==> src/rtl/train_sequencer.sv <==
// train_sequencer: run-sequence controller for one train.
//
// Steps through departure warning, acceleration, cruise, braking and door
// phases, and drives the state code plus the duration request consumed by an
// external countdown timer. Each timed phase runs three sub-phases:
//   CLR  - request 0 so the timer always sees the request change
//   LOAD - request the phase duration
//   WAIT - hold the duration; the phase ends on the edge sampling timer=1
//
// Ports:
//   clk, rst_n     system clock (rising edge), async active-low reset
//   start          departure request, honoured in IDLE only
//   stop_req       stop request, honoured in CRUISE only
//   emergency      emergency stop, highest priority
//   door_clear     doorway unobstructed, sampled at DOOR_CLOSE expiry
//   timer          countdown done flag from the timer (1 = expired)
//   t              19-bit duration request to the timer
//   present_state  current state code (also fed to the timer)
//   motor, brake, door_open, busy   registered actuator/status outputs
//
// state      | meaning
// -----------+---------------------------------------------
// IDLE    0  | parked, doors open, brake applied
// WARN    1  | departure warning (T_WARN)
// ACCEL   2  | traction on, accelerating (T_ACCEL)
// CRUISE  3  | traction on, waiting for stop_req
// BRAKE   4  | braking (T_BRAKE)
// DOOR_OPEN 5| doors open dwell (T_DOOR)
// DOOR_CLOSE 6| doors closing dwell (T_DOOR), checks door_clear
// EMERG   7  | emergency stop, held while emergency=1
// RECOVER 8  | post-emergency hold (T_RECOVER)
// 9..15      | unused, return to IDLE

module train_sequencer #(
  parameter logic [18:0] T_WARN    = 19'd8,
  parameter logic [18:0] T_ACCEL   = 19'd16,
  parameter logic [18:0] T_BRAKE   = 19'd16,
  parameter logic [18:0] T_DOOR    = 19'd32,
  parameter logic [18:0] T_RECOVER = 19'd8
) (
  input  logic        clk,
  input  logic        rst_n,
  input  logic        start,
  input  logic        stop_req,
  input  logic        emergency,
  input  logic        door_clear,
  input  logic        timer,
  output logic [18:0] t,
  output logic [3:0]  present_state,
  output logic        motor,
  output logic        brake,
  output logic        door_open,
  output logic        busy
);

  typedef enum logic [3:0] {
    ST_IDLE       = 4'd0,
    ST_WARN       = 4'd1,
    ST_ACCEL      = 4'd2,
    ST_CRUISE     = 4'd3,
    ST_BRAKE      = 4'd4,
    ST_DOOR_OPEN  = 4'd5,
    ST_DOOR_CLOSE = 4'd6,
    ST_EMERG      = 4'd7,
    ST_RECOVER    = 4'd8
  } state_e;

  typedef enum logic [1:0] {
    SUB_CLR  = 2'd0,
    SUB_LOAD = 2'd1,
    SUB_WAIT = 2'd2
  } sub_e;

  // A zero duration would never produce a request change; clamp to 1.
  localparam logic [18:0] D_WARN    = (T_WARN    == 19'd0) ? 19'd1 : T_WARN;
  localparam logic [18:0] D_ACCEL   = (T_ACCEL   == 19'd0) ? 19'd1 : T_ACCEL;
  localparam logic [18:0] D_BRAKE   = (T_BRAKE   == 19'd0) ? 19'd1 : T_BRAKE;
  localparam logic [18:0] D_DOOR    = (T_DOOR    == 19'd0) ? 19'd1 : T_DOOR;
  localparam logic [18:0] D_RECOVER = (T_RECOVER == 19'd0) ? 19'd1 : T_RECOVER;

  state_e      state_q, state_d;
  sub_e        sub_q, sub_d;
  state_e      succ;
  logic [18:0] t_q, t_d;
  logic        motor_q, motor_d;
  logic        brake_q, brake_d;
  logic        door_open_q, door_open_d;
  logic        busy_q, busy_d;

  function automatic logic [18:0] dur_of(input state_e s);
    logic [18:0] d;
    d = 19'd0;
    case (s)
      ST_WARN:       d = D_WARN;
      ST_ACCEL:      d = D_ACCEL;
      ST_BRAKE:      d = D_BRAKE;
      ST_DOOR_OPEN:  d = D_DOOR;
      ST_DOOR_CLOSE: d = D_DOOR;
      ST_RECOVER:    d = D_RECOVER;
      default:       d = 19'd0;
    endcase
    return d;
  endfunction

  // Successor of each timed state once its WAIT sub-phase sees expiry.
  always_comb begin
    succ = ST_IDLE;
    case (state_q)
      ST_WARN:       succ = ST_ACCEL;
      ST_ACCEL:      succ = ST_CRUISE;
      ST_BRAKE:      succ = ST_DOOR_OPEN;
      ST_DOOR_OPEN:  succ = ST_DOOR_CLOSE;
      ST_DOOR_CLOSE: succ = door_clear ? ST_IDLE : ST_DOOR_OPEN;
      default:       succ = ST_IDLE;
    endcase
  end

  always_comb begin
    state_d = state_q;
    sub_d   = sub_q;
    case (state_q)
      ST_IDLE: begin
        if (start && !emergency) begin
          state_d = ST_WARN;
          sub_d   = SUB_CLR;
        end
      end
      ST_EMERG: begin
        if (!emergency) begin
          state_d = ST_RECOVER;
          sub_d   = SUB_CLR;
        end
      end
      ST_CRUISE: begin
        if (emergency) begin
          state_d = ST_EMERG;
          sub_d   = SUB_CLR;
        end else if (stop_req) begin
          state_d = ST_BRAKE;
          sub_d   = SUB_CLR;
        end
      end
      ST_WARN, ST_ACCEL, ST_BRAKE, ST_DOOR_OPEN, ST_DOOR_CLOSE, ST_RECOVER: begin
        if (emergency) begin
          state_d = ST_EMERG;
          sub_d   = SUB_CLR;
        end else begin
          case (sub_q)
            SUB_CLR:  sub_d = SUB_LOAD;
            SUB_LOAD: sub_d = SUB_WAIT;
            SUB_WAIT: begin
              // Expiry during CLR/LOAD belongs to the previous request.
              if (timer) begin
                state_d = succ;
                sub_d   = SUB_CLR;
              end
            end
            default:  sub_d = SUB_CLR;
          endcase
        end
      end
      default: begin
        state_d = ST_IDLE;
        sub_d   = SUB_CLR;
      end
    endcase
  end

  // Outputs are decoded from the next state so they are registered and
  // change on the same edge as present_state.
  always_comb begin
    t_d         = 19'd0;
    motor_d     = 1'b0;
    brake_d     = 1'b0;
    door_open_d = 1'b0;
    busy_d      = (state_d != ST_IDLE);
    if (sub_d != SUB_CLR) begin
      t_d = dur_of(state_d);
    end
    case (state_d)
      ST_IDLE:      begin brake_d = 1'b1; door_open_d = 1'b1; end
      ST_ACCEL:     motor_d = 1'b1;
      ST_CRUISE:    motor_d = 1'b1;
      ST_BRAKE:     brake_d = 1'b1;
      ST_DOOR_OPEN: door_open_d = 1'b1;
      ST_EMERG:     brake_d = 1'b1;
      ST_RECOVER:   brake_d = 1'b1;
      default:      ;
    endcase
  end

  always_ff @(posedge clk or negedge rst_n) begin
    if (!rst_n) begin
      state_q     <= ST_IDLE;
      sub_q       <= SUB_CLR;
      t_q         <= 19'd0;
      motor_q     <= 1'b0;
      brake_q     <= 1'b1;
      door_open_q <= 1'b1;
      busy_q      <= 1'b0;
    end else begin
      state_q     <= state_d;
      sub_q       <= sub_d;
      t_q         <= t_d;
      motor_q     <= motor_d;
      brake_q     <= brake_d;
      door_open_q <= door_open_d;
      busy_q      <= busy_d;
    end
  end

  assign t             = t_q;
  assign present_state = state_q;
  assign motor         = motor_q;
  assign brake         = brake_q;
  assign door_open     = door_open_q;
  assign busy          = busy_q;

endmodule

==> config.mk <==
export PLATFORM = asap7
export DESIGN_NAME = train_sequencer
export DESIGN_NICKNAME = d
export VERILOG_FILES = /design/src/rtl/train_sequencer.sv
export SDC_FILE = /design/constraint.sdc
export NUM_CORES = 1
export LEC_CHECK = 0
export ABC_AREA = 1
export BUFFER_PORTS_ARGS = -buffer_cell BUFx2_ASAP7_75t_R
export CORE_MARGIN = 1
export CORE_UTILIZATION = 59
export CORNER = BC
export CTS_CLUSTER_DIAMETER = 8
export CTS_CLUSTER_SIZE = 10
export DETAILED_ROUTE_END_ITERATION = 8
export PLACE_DENSITY = 0.87
export SYNTH_ARGS = -nofsm -noshare
export SYNTH_HDL_FRONTEND = slang
export SYNTH_SLANG_ARGS = --single-unit
==> constraint.sdc <==
# times in ps, capacitances in fF
create_clock -name clk -period 290 [get_ports clk]
set_input_delay 43.5 -clock clk [delete_from_list [all_inputs] [get_ports clk]]
set_output_delay 43.5 -clock clk [all_outputs]
set_load 2 [all_outputs]
## After elaboration in Yosys (flattened, before gate mapping)

Index checks and enable logic that the tools add are counted.

| operators by class | value |
|---|---|
| add/sub/neg operators | 0 |
| multiply operators | 0 |
| div/mod/pow operators | 0 |
| $lt $le $gt $ge | 0 |
| equal/unequal tests | 18 |
| shift-type cells | 0 |
| muxes and demuxes | 23 |
| bitwise operators | 0 |
| reductions and logical operators | 14 |

Operator list:

| cell | count |
|---|---|
| $eq 4x3->1 const B | 8 |
| $mux 4 | 7 |
| $pmux 6 s3 | 1 |
| $eq 4x2->1 const B | 4 |
| $pmux 4 s4 | 1 |
| $pmux 3 s5 | 1 |
| $mux 2 | 6 |
| $reduce_or 2->1 | 5 |
| $eq 4x1->1 const B | 2 |
| $eq 4x4->1 const B | 2 |
| $logic_not 4->1 | 2 |
| $pmux 2 s4 | 1 |
| $mux 6 | 1 |
| $pmux 2 s3 | 1 |
| $reduce_or 6->1 | 1 |
| $reduce_bool 4->1 | 1 |
| $reduce_or 4->1 | 1 |
| $mux 1 | 3 |
| $mux 3 | 1 |
| $eq 2x1->1 const B | 1 |
| $eq 2x2->1 const B | 1 |
| $logic_not 2->1 | 1 |
| $reduce_bool 2->1 | 1 |
| $logic_and 1x1->1 | 1 |
| $logic_not 1->1 | 1 |

| storage, ports and cells | value |
|---|---|
| register bits after elaboration | 29 |
| bits in latches | 0 |
| memory bits (writable) | 0 |
| ROM bits | 0 |
| input port bits | 7 |
| output and inout port bits | 27 |
| word-level logic and storage cells | 62 |
| memories kept | 0 |

## Logic depth before layout (Yosys ltp)

Gate-level depths: netlist of run 1.

| depth | value |
|---|---|
| depth after elaboration | 10 |
| depth in mapped cells | 11 |
| gate-level depth less buffers | 10 |

## Worst setup path before layout of run 1

OpenSTA, ideal clock, no wires.

| timing | value |
|---|---|
| kind | register -> register |
| start | register state_q[3], in the netlist present_state[3] |
| end | register brake_q, in the netlist brake |
| library setup time | 15.0 ps |
| arrival time | 189.1 ps |
| required time | 275.0 ps |
| slack | 85.9 ps |
| cell stages (with the launch flop) | 11 |
| path buffers | 1 |
| clock period less this slack | 204.1 ps |
| path through | DFFASRHQNx1 -> BUFx12f -> NAND2x2 -> INVx3 -> NAND2x1 -> OAI21x1 -> AOI21x1 -> INVx2 -> NOR3x1 -> AOI21x1 -> NAND2x1 |

| on the way | value |
|---|---|
| word-level cells in the longest chain between the ends | 9 |
| elaborated cells between the ends (all ways) | 25 |
| those cells by class | 11 x eq/ne; 10 x mux; 4 x reduce/logical |

Ends and longest elaborated chain:

| item | line | source |
|---|---|---|
| start: declaration | 81 | `state_e state_q, state_d;` |
| start signal: assignment | 202 | `state_q <= state_d;` |
| $eq 4x3->1 (tied with other cells) | 108, 121 |  |
| $pmux 3 s5 | 108 | `case (state_q)` |
| $mux 4 | 153 | `if (timer) begin` |
| $mux 4 | 148 | `case (sub_q)` |
| $mux 4 | 144 | `if (emergency) begin` |
| $pmux 4 s4 * | 121 | `case (state_q)` |
| $eq 4x4->1 (tied with other cells) | 180 | `case (state_d)` |
| $reduce_or 4->1 (no line) * | -- |  |
| $mux 1 * | 180 |  |
| named net brake_d | 86 | `logic brake_q, brake_d;` |
| end signal: assignment | 206 | `brake_q <= brake_d;` |
| end: declaration | 86 |  |

Mark *: on every way through the listed nets, which the timed path passes. The rest lies on a longest branch.

## Worst setup path after layout of run 1

| timing | value |
|---|---|
| start | register state_q[2], in the netlist present_state[2] |
| end | register brake_q, in the netlist brake |

The elaborated chain is that of the path after synthesis.

==> results summary, run 1 <==
For this run, the top clock speed supported by timing is 4.181 GHz. The first-pass GRT wire length is 501 microns. The number of standard cells in the final layout excluding fillers came out at 227.

The share of total power in sequential cells came out at roughly 22%. The worst endpoint data arrival time came out at 256 ps. The die extent in y came out at 7.641 microns. The total internal power is 0.2890 mW.

The clock network power share came out at 5.8%. The via count of the first global-routing pass came to 1201. The power per cell area came out at 32960 nW/um^2. In the layout the commonest cells are INVx1_ASAP7_75t_R (22), NAND2x1_ASAP7_75t_R (22), BUFx2_ASAP7_75t_R (21). The peak supply drop is approximately 15000 uV. The number of max-slew violations in the final report is 0.

The post-synthesis to final-layout area growth is 10.64%. The number of buffers inserted to repair setup after CTS is 0. The violation count after the first detailed-routing iteration is 12. The count of H-tree levels built during CTS is 1. The clock arrives with 2.013 ps of skew.

The worst setup path is launched from a flip-flop. The reported net switching power is 0.3958 mW. The count of antenna diodes in the layout is 0. Setup repair after global routing left no endpoint under its margin.

The number of buffers created by CTS came out at 3. The fraction of the core area covered by cells at the end of the flow is between 60% and 70%. The net count of the finished layout is 195. The clock-pin slew of the registers on the worst-case setup and hold paths is around 17 ps. In this run the worst hold path is classified as input port to async pin. The placement row count is 20. The average wire length per cell after detail routing came out at 1.269 microns.

The global route total overflow came out at 0. The total track usage is 6.530%. The area of the mapped netlist came out at 18.78 sq um. The number of buffers inserted by hold repair at cts came out at 0.

For the worst setup path, the data required time is approximately 310 ps. The number of remaining DRC errors came out at 0. The share of post-route cells with drive strength above 1 is 24.06%.

The total number of yosys warnings came out at 1. The minimum setup slack after placement came out at 55.04 ps. The initial core utilization is a little over three fifths. The post-route standard cell area excluding fillers is 20.78 sq um. The I/O pin count is 34.

The signal on the critical path passes through NAND2x2, INVx3, NAND2x1, OAI21x1, AOI21x1, INVx2, NOR3x1, AOI21x1, NAND2x1. The final clock period utilization by the worst path is about 82%. The slew at the pin with the worst max-slew slack came out at 89.20 ps.

The slowest stage of the critical path is the DFFASRHQNx1_ASAP7_75t_R cell. The number of optimization iterations in the first detailed-route pass is 2. For this run, the register share of the synthesized area comes to 26.24%.

The clock latency at the later pin of the worst-skew pair is ~30 ps. The post-detailed-placement half-perimeter wirelength is 250.7 microns. The maximum root-to-sink buffer count came out at 2. The max-cap check violation count is 0.

STA classifies the critical path endpoint as a flip-flop. Summing all placed instances gives a cell area of 20.48 sq um. The synthesized flop and latch total is 13. The die area is 58.38 sq um. The number of vias per cell after detailed routing came out at 5.502. The count of final hold-check violations came out at 0. Of all nets on the critical path, the largest fanout is 6. Each instance of the synthesized netlist takes up on average 0.1189 sq um. The combinational fraction of design power came out at 72.0%. The number of input and output port buffers inserted is 17. The sum of negative setup slack is 0 ps. The remaining antenna violation count came out at 0. The number of clock sinks came out at 13. The worst hold slack after final layout came out at 13.96 ps. TritonCTS built the clock tree. The number of setup violations in the final report is 0.

The distinct cell type count after synthesis is 27. In the synthesized netlist, the number of instances is 158. Once placement completed, the tool counted placed cells totaling 223. The flow ran to the end, and the final reports show no timing, DRC or antenna violations. The final estimated routing congestion in global placement came out at 0.4967. The largest net degree at the start of global routing is 14. After layout, the worst setup slack is slightly above 50 ps. The relative max-transition margin is 72.12%. The post-layout minimum cycle time came out at about 240 ps. The root buffer cell chosen for the clock tree is BUFx2_ASAP7_75t_R. The sum of routed wire length over all layers came out at 288 microns.

The switching power share of the total came out at 57.80%. The total power came out at 0.6847 mW. The critical path is of the flip-flop to flip-flop type. The worst stage delay on the critical path came out at 74 ps. The leakage power summed over all cells came out at 10.36 nW. The total area inside the core boundary comes to 30.03 sq um. The post-cts repair resize count is 0. The total via count after detailed routing came out at approximately 1200. The die width came out at 7.641 microns.
==> final timing paths <==
check                                 startpoint               end  slack (ps)  depth (start not counted)
worst max-delay path            present_state[2]             brake          51                          9
worst min-delay path                       rst_n              t[4]          14                          1
worst max register to register  present_state[2]             brake          51                          9
worst min register to register          sub_q[1]          sub_q[1]          66                          3
max in group asynchronous                  rst_n             brake         250                          1
min in group clk                       emergency  present_state[3]          40                          2
==> critical path, delay by kind of cell, from the launching register on <==
kind | cells | cell delay (ps)
AND/OR/NAND/NOR | 4 | 75
flip-flops | 1 | 74
AO/OA/AOI/OAI | 3 | 49
buffers and inverters | 2 | 25
==> cells in the mapped netlist (all sizes together) <==
cell	n	area share [%]
AND2	3	1.4
NAND3	5	4.3
BUF	21	11
OR2	1	0.47
OR3	1	0.47
AOI22	1	0.78
OR4	1	0.54
XNOR2	1	0.85
INV	28	7.9
AO21	2	0.93
AOI21	10	6.2
NOR3	2	1.7
AND3	1	0.47
DFFASRHQN	13	26
NAND2	27	14
TIELO	1	0.23
OAI21	14	8.7
TIEHI	1	0.23
NOR2	25	14
==> logic make-up (layout without fill, tap and decap cells) <==
logic type	Yosys count	after routing	synth area share, %
buf+inv	49	51	18.87
flops	13	13	26.24
other cells	2	29	0.4658
simple gates	66	66	36.96
compound gates	27	27	16.61
xor+xnor	1	1	0.8540
==> sequential cells by signal (all words and copies together) (netlist names) <==
register       count
t                  3
motor              1
door_open          1
sub_q              2
present_state      4
busy               1
brake              1
==> per-layer routing <==
metal / vias to the layer above / routed length (microns) / GRT usage [%]
M7: - / 0 / 0
M6: 0 / 0 / 0
M5: 0 / 25 / 4.113
M4: 32 / 28 / 1.908
M3: 79 / 135 / 12.30
M2: 648 / 99 / 13.96
M1: 490 / - / -
==> power groups by stage <==
stage | combinational [mW] | clock (mW) | sequential (mW)
after floorplan | 0.499 | 0 | 0.119
after global placement | 0.488 | 0 | 0.153
after detailed placement | 0.492 | 0 | 0.154
after CTS | 0.494 | 0.0394 | 0.152
after global routing | 0.517 | 0.0421 | 0.154
final | 0.493 | 0.0397 | 0.152
==> layout make-up <==
class                      instances  area [sq um]
sequential                        13         4.928
clock buffer                       4        0.2916
fill                             169         9.258
tap                               40         1.166
timing repair buffer              19         1.414
tie                               29         1.268
multi-input combinational         94         10.22
inverter                          28         1.487
Power figures use the tool's default switching activity.
==> run 2: changes to the inputs <==
--- a/config.mk
+++ b/config.mk
@@ -5,15 +5,15 @@
 export SDC_FILE = /design/constraint.sdc
 export NUM_CORES = 1
 export LEC_CHECK = 0
-export ABC_AREA = 1
+export ABC_AREA = 0
 export BUFFER_PORTS_ARGS = -buffer_cell BUFx2_ASAP7_75t_R
 export CORE_MARGIN = 1
-export CORE_UTILIZATION = 59
+export CORE_UTILIZATION = 51
 export CORNER = BC
 export CTS_CLUSTER_DIAMETER = 8
 export CTS_CLUSTER_SIZE = 10
 export DETAILED_ROUTE_END_ITERATION = 8
-export PLACE_DENSITY = 0.87
+export PLACE_DENSITY = 0.8
 export SYNTH_ARGS = -nofsm -noshare
 export SYNTH_HDL_FRONTEND = slang
 export SYNTH_SLANG_ARGS = --single-unit
==> constraint.sdc (replaced) <==
# times in ps, capacitances in fF
create_clock -name clk -period 240 [get_ports clk]
set_input_delay 36 -clock clk [delete_from_list [all_inputs] [get_ports clk]]
set_output_delay 36 -clock clk [all_outputs]
set_load 2 [all_outputs]
==> run 2 against run 1 <==
Net effect:
- via count fell by 21%
- highest routed layer unchanged
- clock skew rose by 0.92 ps
- die area fell by 11%
- sequential share of layout area rose by 7.0 points
- routed wire length fell by 13%
- cell area fell by 23%
- area after synthesis fell by 27%
- sequential power rose by 3%
==> results summary, run 2 <==
The gate count after technology mapping is 109 (was 158). The fmax is 4.544 GHz (was 4.181 GHz). The standard cell core area is 24.93 sq um (was 30.03 sq um). The number of buffers inserted to repair setup after CTS was 0 (unchanged). The share of Yosys cell area claimed by the top area cell type is 35.88% (was 26.24%). The relative max-transition margin was 76.18% (was 72.12%). The via count of the first global-routing pass is 965 (was 1201). The cell taking the most area after synthesis is DFFASRHQNx1_ASAP7_75t_R (unchanged).

The worst endpoint data arrival time is 239 ps (was 256 ps). The number of vias per cell after detailed routing came out at 5.634 (was 5.502). The total track usage is 6.354% (was 6.530%). The post-detailed-placement half-perimeter wirelength is 212.1 microns (was 250.7 microns). The type of the tightest min-delay check is input port to async pin (unchanged).

The worst clock skew on the final layout came out at 2.936 ps (was 2.013 ps). The number of buffers created by CTS is 3 (unchanged). The number of input and output port buffers inserted is 17 (unchanged). The post-synthesis to final-layout area growth came to 16.88% (was 10.64%). The top flip-flop cell by instance count after synthesis was DFFASRHQNx1_ASAP7_75t_R (unchanged). The global route total overflow is 0 (unchanged). The instance area after placement is 15.76 sq um (was 20.48 sq um). The die width came to 7.189 microns (was 7.641 microns). The endpoint required time on the critical path came out at 259 ps (was 307 ps). The wire length the detailed router placed on M2 came out at 78 microns (was 99 microns).

The CTS tree is built (unchanged). The number of setup violations in the final report came to 0 (unchanged). The number of flip-flops in the largest register is 4 (unchanged).

The path type of the worst setup path is flip-flop to flip-flop (unchanged). The sum of negative setup slack is 0 ps (unchanged). The total internal power came out at 0.3381 mW (was 0.2890 mW). The detailed-routed wire length on M4 is 28 microns (unchanged). The initial core utilization is 55.09% (was 62.52%). The per-instance average area after synthesis is 0.1260 sq um (was 0.1189 sq um).

The post-cts repair resize count is 0 (unchanged). The clock latency at the later pin of the worst-skew pair came to 31 ps (about the same). The worst hold slack after final layout was 5.319 ps (was 13.96 ps). The combinational fraction of design power was 67.0% (was 72.0%). The clock network power share was 7.9% (was 5.8%). The sequential area share after synthesis was 35.88% (was 26.24%). The number of optimization iterations in the first detailed-route pass is 2 (unchanged). The sum of routed wire length over all layers was 251 microns (was 288 microns). The distinct cell type count after synthesis came out at 29 (was 27). The number of max-slew violations in the final report is 0 (unchanged). The synthesized flop and latch total was 13 (unchanged). The post-layout minimum cycle time is 220.1 ps (was 239.2 ps). By instance count, the leading cell after synthesis is BUFx2_ASAP7_75t_R. Unrepaired setup endpoints after global routing: false (unchanged). The slew at the pin with the worst max-slew slack came out at 76.24 ps (was 89.20 ps). The leakage power summed over all cells is 7.093 nW (was 10.36 nW). The largest net degree at the start of global routing came out at 14 (unchanged). The count of H-tree levels built during CTS is 1 (unchanged). The kind of launch point of the worst setup path is a flip-flop (unchanged).

The I/O pin count came out at 34 (unchanged). The proportion of synthesized flip-flops having asynchronous set or reset is 100.0% (unchanged). The largest fanout on the critical path came out at 7 (was 6). The count of antenna diodes in the layout is 0 (unchanged). The library cell used most frequently in the layout, excluding fill and tap cells, is BUFx2_ASAP7_75t_R.

Highest-count cells in the layout ignoring fill and taps: BUFx2_ASAP7_75t_R (21), TIELOx1_ASAP7_75t_R (16), DFFASRHQNx1_ASAP7_75t_R (13), TIEHIx1_ASAP7_75t_R (13), INVx1_ASAP7_75t_R (12) (was INVx1_ASAP7_75t_R (22), NAND2x1_ASAP7_75t_R (22), BUFx2_ASAP7_75t_R (21)). The remaining antenna violation count is 0 (unchanged). The number of clock sinks is 13 (unchanged). The maximum root-to-sink buffer count came out at 2 (unchanged).

The share of total power in sequential cells came to 25.1% (was 22.2%). The power per cell area came out at 38730 nW/um^2 (was 32960 nW/um^2). The placement row count came out at 18 (was 20). The area of the mapped netlist came to 13.73 sq um (was 18.78 sq um). The average wire length per cell after detail routing came to 1.434 microns (was 1.269 microns). The net count of the finished layout came out at 147 (was 195). The post-route standard cell area excluding fillers came out at 16.05 sq um (was 20.78 sq um). The max-cap check violation count is 0 (unchanged). The switching power share of the total is 45.61% (was 57.80%). The number of remaining DRC errors came out at 0 (unchanged). The total via count after detailed routing came out at 986 (was 1249). The clock root buffer master is BUFx2_ASAP7_75t_R (unchanged).

The peak supply drop is 14060 uV (was 15090 uV). The violation count after the first detailed-routing iteration is 27 (was 12). The count of final hold-check violations is 0 (unchanged). The M3 wirelength from detailed routing came out at 127 microns (was 135 microns).

The final clock period utilization by the worst path came out at 91.70% (was 82.47%). The critical path capture point type is a flip-flop (unchanged). The first-pass GRT wire length is 414 microns (was 501 microns). The clock-pin slew of the registers on the worst-case setup and hold paths was 19 ps (was 17 ps). The die extent in y came to 7.189 microns (was 7.641 microns). The die area came out at 51.68 sq um (was 58.38 sq um). Status: finished clean (unchanged). The total number of yosys warnings came out at 1 (unchanged). The reported net switching power is 0.2836 mW (was 0.3958 mW). The share of post-route cells with drive strength above 1 came out at 35.25% (was 24.06%).

The final estimated routing congestion in global placement is 0.4839 (was 0.4967). Most area-consuming cells after synthesis: DFFASRHQNx1_ASAP7_75t_R (36%), BUFx2_ASAP7_75t_R (9.0%), AND2x2_ASAP7_75t_R (4.5%) (was DFFASRHQNx1_ASAP7_75t_R (26%), NAND2x1_ASAP7_75t_R (10%), NOR2x1_ASAP7_75t_R (8.9%)). Commonest cells post-synth: BUFx2_ASAP7_75t_R (17), DFFASRHQNx1_ASAP7_75t_R (13), INVx1_ASAP7_75t_R (12) (was INVx1_ASAP7_75t_R (22), NAND2x1_ASAP7_75t_R (22), NOR2x1_ASAP7_75t_R (19)). The total power is 0.6217 mW (was 0.6847 mW). The number of buffers inserted by hold repair at cts is 0 (unchanged).
run 2: worst paths after layout:
check                            startpoint       end  slack [ps]  cells past startpoint
setup reg to reg           present_state[0]      t[5]          20                      6
setup / recovery           present_state[0]      t[5]          20                      6
hold reg to reg                    sub_q[0]  sub_q[0]          46                      1
hold / removal                        rst_n  sub_q[1]           5                      1
min in group clk                      timer  sub_q[1]          36                      4
max in group asynchronous             rst_n     brake         206                      1
run 2: cell type report:
cell class | count | area [sq um]
clock buffer | 4 | 0.2916
fill | 142 | 8.879
inverter | 18 | 0.8748
multi-input combinational | 55 | 6.138
sequential | 13 | 4.928
tap | 36 | 1.050
tie | 29 | 1.268
timing repair buffer | 20 | 1.502
run 2: worst max-delay path, stage by stage, from the launching register on:
cell and delay [ps]:
DFFASRHQNx1_ASAP7_75t_R 60, NAND2x1_ASAP7_75t_R 20, AND3x1_ASAP7_75t_R 19, OR3x2_ASAP7_75t_R 17, AOI221x1_ASAP7_75t_R 42, XNOR2x2_ASAP7_75t_R 32
AND3x1_ASAP7_75t_R 17
run 2: power by group through the flow:
stage	Clock [mW]	Combinational (mW)	Sequential, mW
after global placement	0	0.411	0.158
after detailed placement	0	0.416	0.159
after global routing	0.0514	0.435	0.159
final	0.0491	0.417	0.156
after floorplan	0	0.388	0.144
after CTS	0.0490	0.417	0.157
run 2: logic make-up after synthesis:
logic type	Yosys count	synth area share, %
xor gates and xnor gates	1	1.168
and+or+nand+nor	32	22.61
other	2	0.6369
buffers and inverters	39	18.79
DFF	13	35.88
AOI/OAI and AO/OA	22	20.91
run 2: stage by stage:
step	instances	util [%]	setup WS, ps
6_report	175	64.39	19.93
5_1_grt	175	64.39	12.80
4_1_cts	175	64.39	18.62
3_5_place_dp	171	63.22	20.17
3_3_place_gp	171	63.22	22.70
2_1_floorplan	136	-	26.09
run 2: per-layer routing:
metal  global-route usage (%)  share of wire, %  up-vias
M7                          0                 0        -
M6                          0                 0        0
M5                      2.596               6.8        0
M4                      3.361                11       21
M3                      13.74                51       69
M2                      11.28                31      526
M1                          -                 -      370
==> run 3: changes to the inputs <==
--- a/config.mk
+++ b/config.mk
@@ -6,13 +6,14 @@
 export NUM_CORES = 1
 export LEC_CHECK = 0
 export ABC_AREA = 0
-export BUFFER_PORTS_ARGS = -buffer_cell BUFx2_ASAP7_75t_R
+export BUFFER_PORTS_ARGS = -buffer_cell BUFx4_ASAP7_75t_R
 export CORE_MARGIN = 1
 export CORE_UTILIZATION = 51
 export CORNER = BC
 export CTS_CLUSTER_DIAMETER = 8
 export CTS_CLUSTER_SIZE = 10
 export DETAILED_ROUTE_END_ITERATION = 8
+export MAX_ROUTING_LAYER = M5
 export PLACE_DENSITY = 0.8
 export SYNTH_ARGS = -nofsm -noshare
 export SYNTH_HDL_FRONTEND = slang
==> constraint.sdc (replaced) <==
# times in ps, capacitances in fF
create_clock -name clk -period 240 [get_ports clk]
set_input_delay 36 -clock clk [delete_from_list [all_inputs] [get_ports clk]]
set_output_delay 36 -clock clk [all_outputs]
set_load 5 [all_outputs]
==> run 3 against run 2 <==
Net effect:
- fmax is 0.37% lower
- global-route usage is 1.4 points higher
- clock skew is 1.2 ps lower
- critical path depth is 1 higher
- first-iteration DRC count is 37% lower
- highest routed layer unchanged
- sequential share of layout area is 0.92 points lower
- combinational power is 15% higher
- worst setup slack worse by 0.82 ps
- core utilization is 2.0 points higher
- hold slack worse by 1.2 ps
==> results summary, run 3 (synthesis results as in run 2) <==
The largest delay contributor family on the critical path is simple AND/OR/NAND/NOR gates (unchanged). The post-detailed-placement half-perimeter wirelength came to 200.3 microns (was 212.1 microns). The startpoint of the worst-slack reg-to-reg timing path was present_state[1] (was present_state[0]). The number of vias per cell after detailed routing was 5.474 (was 5.634). The number of remaining DRC errors is 0 (unchanged).

The sum of routed wire length over all layers came to 236 microns (was 251 microns). The net count of the finished layout came to 147 (unchanged). The number of buffers inserted by hold repair at cts is 0 (unchanged). The number of input and output port buffers inserted is 17 (unchanged). The fmax is 4.527 GHz (was 4.544 GHz). The clock root buffer master was BUFx2_ASAP7_75t_R (unchanged). The slew at the pin with the worst max-slew slack came out at 76.03 ps (was 76.24 ps). The path type of the worst setup path is flip-flop to flip-flop (unchanged).

The worst endpoint data arrival time was 239 ps (about the same). The M3 wirelength from detailed routing is 115 microns (was 127 microns). The count of H-tree levels built during CTS came out at 1 (unchanged). The via count of the first global-routing pass came to 914 (was 965). The first-pass GRT wire length is 399 microns (was 414 microns).

The clock latency at the later pin of the worst-skew pair is 31 ps (about the same). The final clock period utilization by the worst path is 92.04% (was 91.70%). The number of clock sinks came out at 13 (unchanged). The post-layout minimum cycle time was 220.9 ps (was 220.1 ps). Highest-count cells in the layout ignoring fill and taps: BUFx4_ASAP7_75t_R (17), TIELOx1_ASAP7_75t_R (16), DFFASRHQNx1_ASAP7_75t_R (13), TIEHIx1_ASAP7_75t_R (13), INVx1_ASAP7_75t_R (12) (was BUFx2_ASAP7_75t_R (21), TIELOx1_ASAP7_75t_R (16), DFFASRHQNx1_ASAP7_75t_R (13), TIEHIx1_ASAP7_75t_R (13), INVx1_ASAP7_75t_R (12)). The final estimated routing congestion in global placement is 0.5367 (was 0.4839). The I/O pin count is 34 (unchanged). The number of setup violations in the final report is 0 (unchanged).

The count of antenna diodes in the layout came out at 0 (unchanged). The most common cell after layout, fill and taps aside is BUFx4_ASAP7_75t_R (was BUFx2_ASAP7_75t_R). The peak supply drop came out at 15320 uV (was 14060 uV). The endpoint required time on the critical path was 258 ps (was 259 ps). The flip-flop and latch area is 4.928 sq um (unchanged). Unrepaired setup endpoints after global routing: false (unchanged). The max-cap check violation count came to 0 (unchanged). The post-synthesis to final-layout area growth was 20.49% (was 16.88%). The detailed-routed wire length on M4 is 24 microns (was 28 microns). The multi-input combinational cell area is 6.138 sq um (unchanged). The number of flip-flops in the largest register is 4 (unchanged). The number of optimization iterations in the first detailed-route pass came out at 2 (unchanged).

The cell with the biggest individual delay on the critical path is DFFASRHQNx1_ASAP7_75t_R (unchanged). The number of buffers inserted to repair setup after CTS is 0 (unchanged). The die width is 7.189 microns (unchanged). The count of final hold-check violations is 0 (unchanged). The placement row count is 18 (unchanged). The number of fill cells was 155 (was 142).

The die area came out at 51.68 sq um (unchanged). The instance area after placement is 16.26 sq um (was 15.76 sq um). The power per cell area is 41470 nW/um^2 (was 38730 nW/um^2). The standard cell core area came out at 24.93 sq um (unchanged). The share of post-route cells with drive strength above 1 is 35.25% (unchanged). The type of the tightest min-delay check is input port to async pin (unchanged). The fraction of the core area covered by cells at the end of the flow is 66.37% (was 64.39%). The worst clock skew on the final layout came out at 1.776 ps (was 2.936 ps). The wire length the detailed router placed on M2 came out at 82 microns (was 78 microns). The largest net degree at the start of global routing is 14 (unchanged).

The total via count after detailed routing is 958 (was 986). The largest fanout on the critical path came out at 7 (unchanged). The leakage power summed over all cells is 7.600 nW (was 7.093 nW). The relative max-transition margin is 76.24% (was 76.18%). Status: finished clean (unchanged).

The initial core utilization came out at 55.09% (unchanged). The average wire length per cell after detail routing is 1.349 microns (was 1.434 microns). The clock-pin slew of the registers on the worst-case setup and hold paths came to 17 ps (was 19 ps).

The worst stage delay on the critical path is 52 ps (was 60 ps). The total power came out at 0.6862 mW (was 0.6217 mW). The die extent in y came out at 7.189 microns (unchanged). The total track usage came to 7.770% (was 6.354%). The number of buffers created by CTS came out at 3 (unchanged). The launching instance or port of the critical path is present_state[1] (was present_state[0]). The sum of buffers and inverters on the critical path came to 1 (was 0).

The critical path capture point type was a flip-flop (unchanged). The kind of launch point of the worst setup path was a flip-flop (unchanged). The post-cts repair resize count came out at 0 (unchanged).

The post-route standard cell area excluding fillers is 16.55 sq um (was 16.05 sq um). The CTS tree is built (unchanged). The maximum root-to-sink buffer count is 2 (unchanged). The slack of the worst reg-to-reg path came to 19 ps (was 20 ps). Cell breakdown of the critical path: BUFx3, NOR2x1, NAND2x1, NOR2x1, AOI221x1, XNOR2x2, AND3x1 (was NAND2x1, AND3x1, OR3x2, AOI221x1, XNOR2x2, AND3x1). The number of cell instances on the worst register-to-register path came out at 7 (was 6).

The capture instance of the worst register-to-register path is t[5] (unchanged). The violation count after the first detailed-routing iteration came out at 17 (was 27). The sum of negative setup slack was 0 ps (unchanged). The global route total overflow is 0 (unchanged). The remaining antenna violation count is 0 (unchanged). The most used cell along the critical path was NOR2x1_ASAP7_75t_R (was AND3x1_ASAP7_75t_R). The number of max-slew violations in the final report was 0 (unchanged).
==> run 3: changes by cell type in the layout (fill, tap and decap cells not counted) <==
cell               before  now
BUFx2_ASAP7_75t_R      21    4
BUFx4_ASAP7_75t_R       0   17
==> run 3: worst max path at each step <==
stage,slack [ps],endpoint,depth (start not counted)
after detailed placement,24,t[5],6
after global routing,14,t[5],7
after CTS,21,t[5],6
after global placement,26,t[5],6
final,19,t[5],7
after floorplan,26,t[5],7
==> run 3: power by group <==
part	internal, mW	total [mW]	switching (mW)	leakage [nW]
combinational	0.215	0.479	0.264	5.99
sequential	0.126	0.158	0.0316	1.43
clock	0.0222	0.0489	0.0267	0.174
total	0.364	0.686	0.322	7.60
==> run 3: worst reg2reg max path, stage delays in order, from the launching register on <==
cell                     delay, ps
DFFASRHQNx1_ASAP7_75t_R         52
BUFx3_ASAP7_75t_R               22
NOR2x1_ASAP7_75t_R              15
NAND2x1_ASAP7_75t_R             16
NOR2x1_ASAP7_75t_R              17
AOI221x1_ASAP7_75t_R            38
XNOR2x2_ASAP7_75t_R             32
AND3x1_ASAP7_75t_R              18
==> run 3: layout make-up <==
cell class	count	area share [%]
Clock buffer	4	1.762
Inverter	18	5.286
Multi-Input combinational cell	55	37.09
Sequential cell	13	29.78
Tap cell	36	6.344
Tie cell	29	7.665
Timing Repair Buffer	20	12.07
==> run 3: stage by stage <==
stage / instances / hold WS [ps] / setup slack [ps]
floorplan: 136 / 10.21 / 26.05
global placement: 171 / 44.97 / 26.06
detailed placement: 171 / 45.71 / 23.71
CTS: 175 / 4.485 / 20.94
global route: 175 / 3.506 / 13.78
finish: 175 / 4.077 / 19.11
==> run 3: per-layer routing <==
metal  vias up  share of wire (%)  track usage, %
M4          22                 10           2.869
M2         503                 35           12.17
M5           0                5.5           2.261
M6           0                  0               -
M7           -                  0               -
M1         370                  -               -
M3          63                 49           11.93
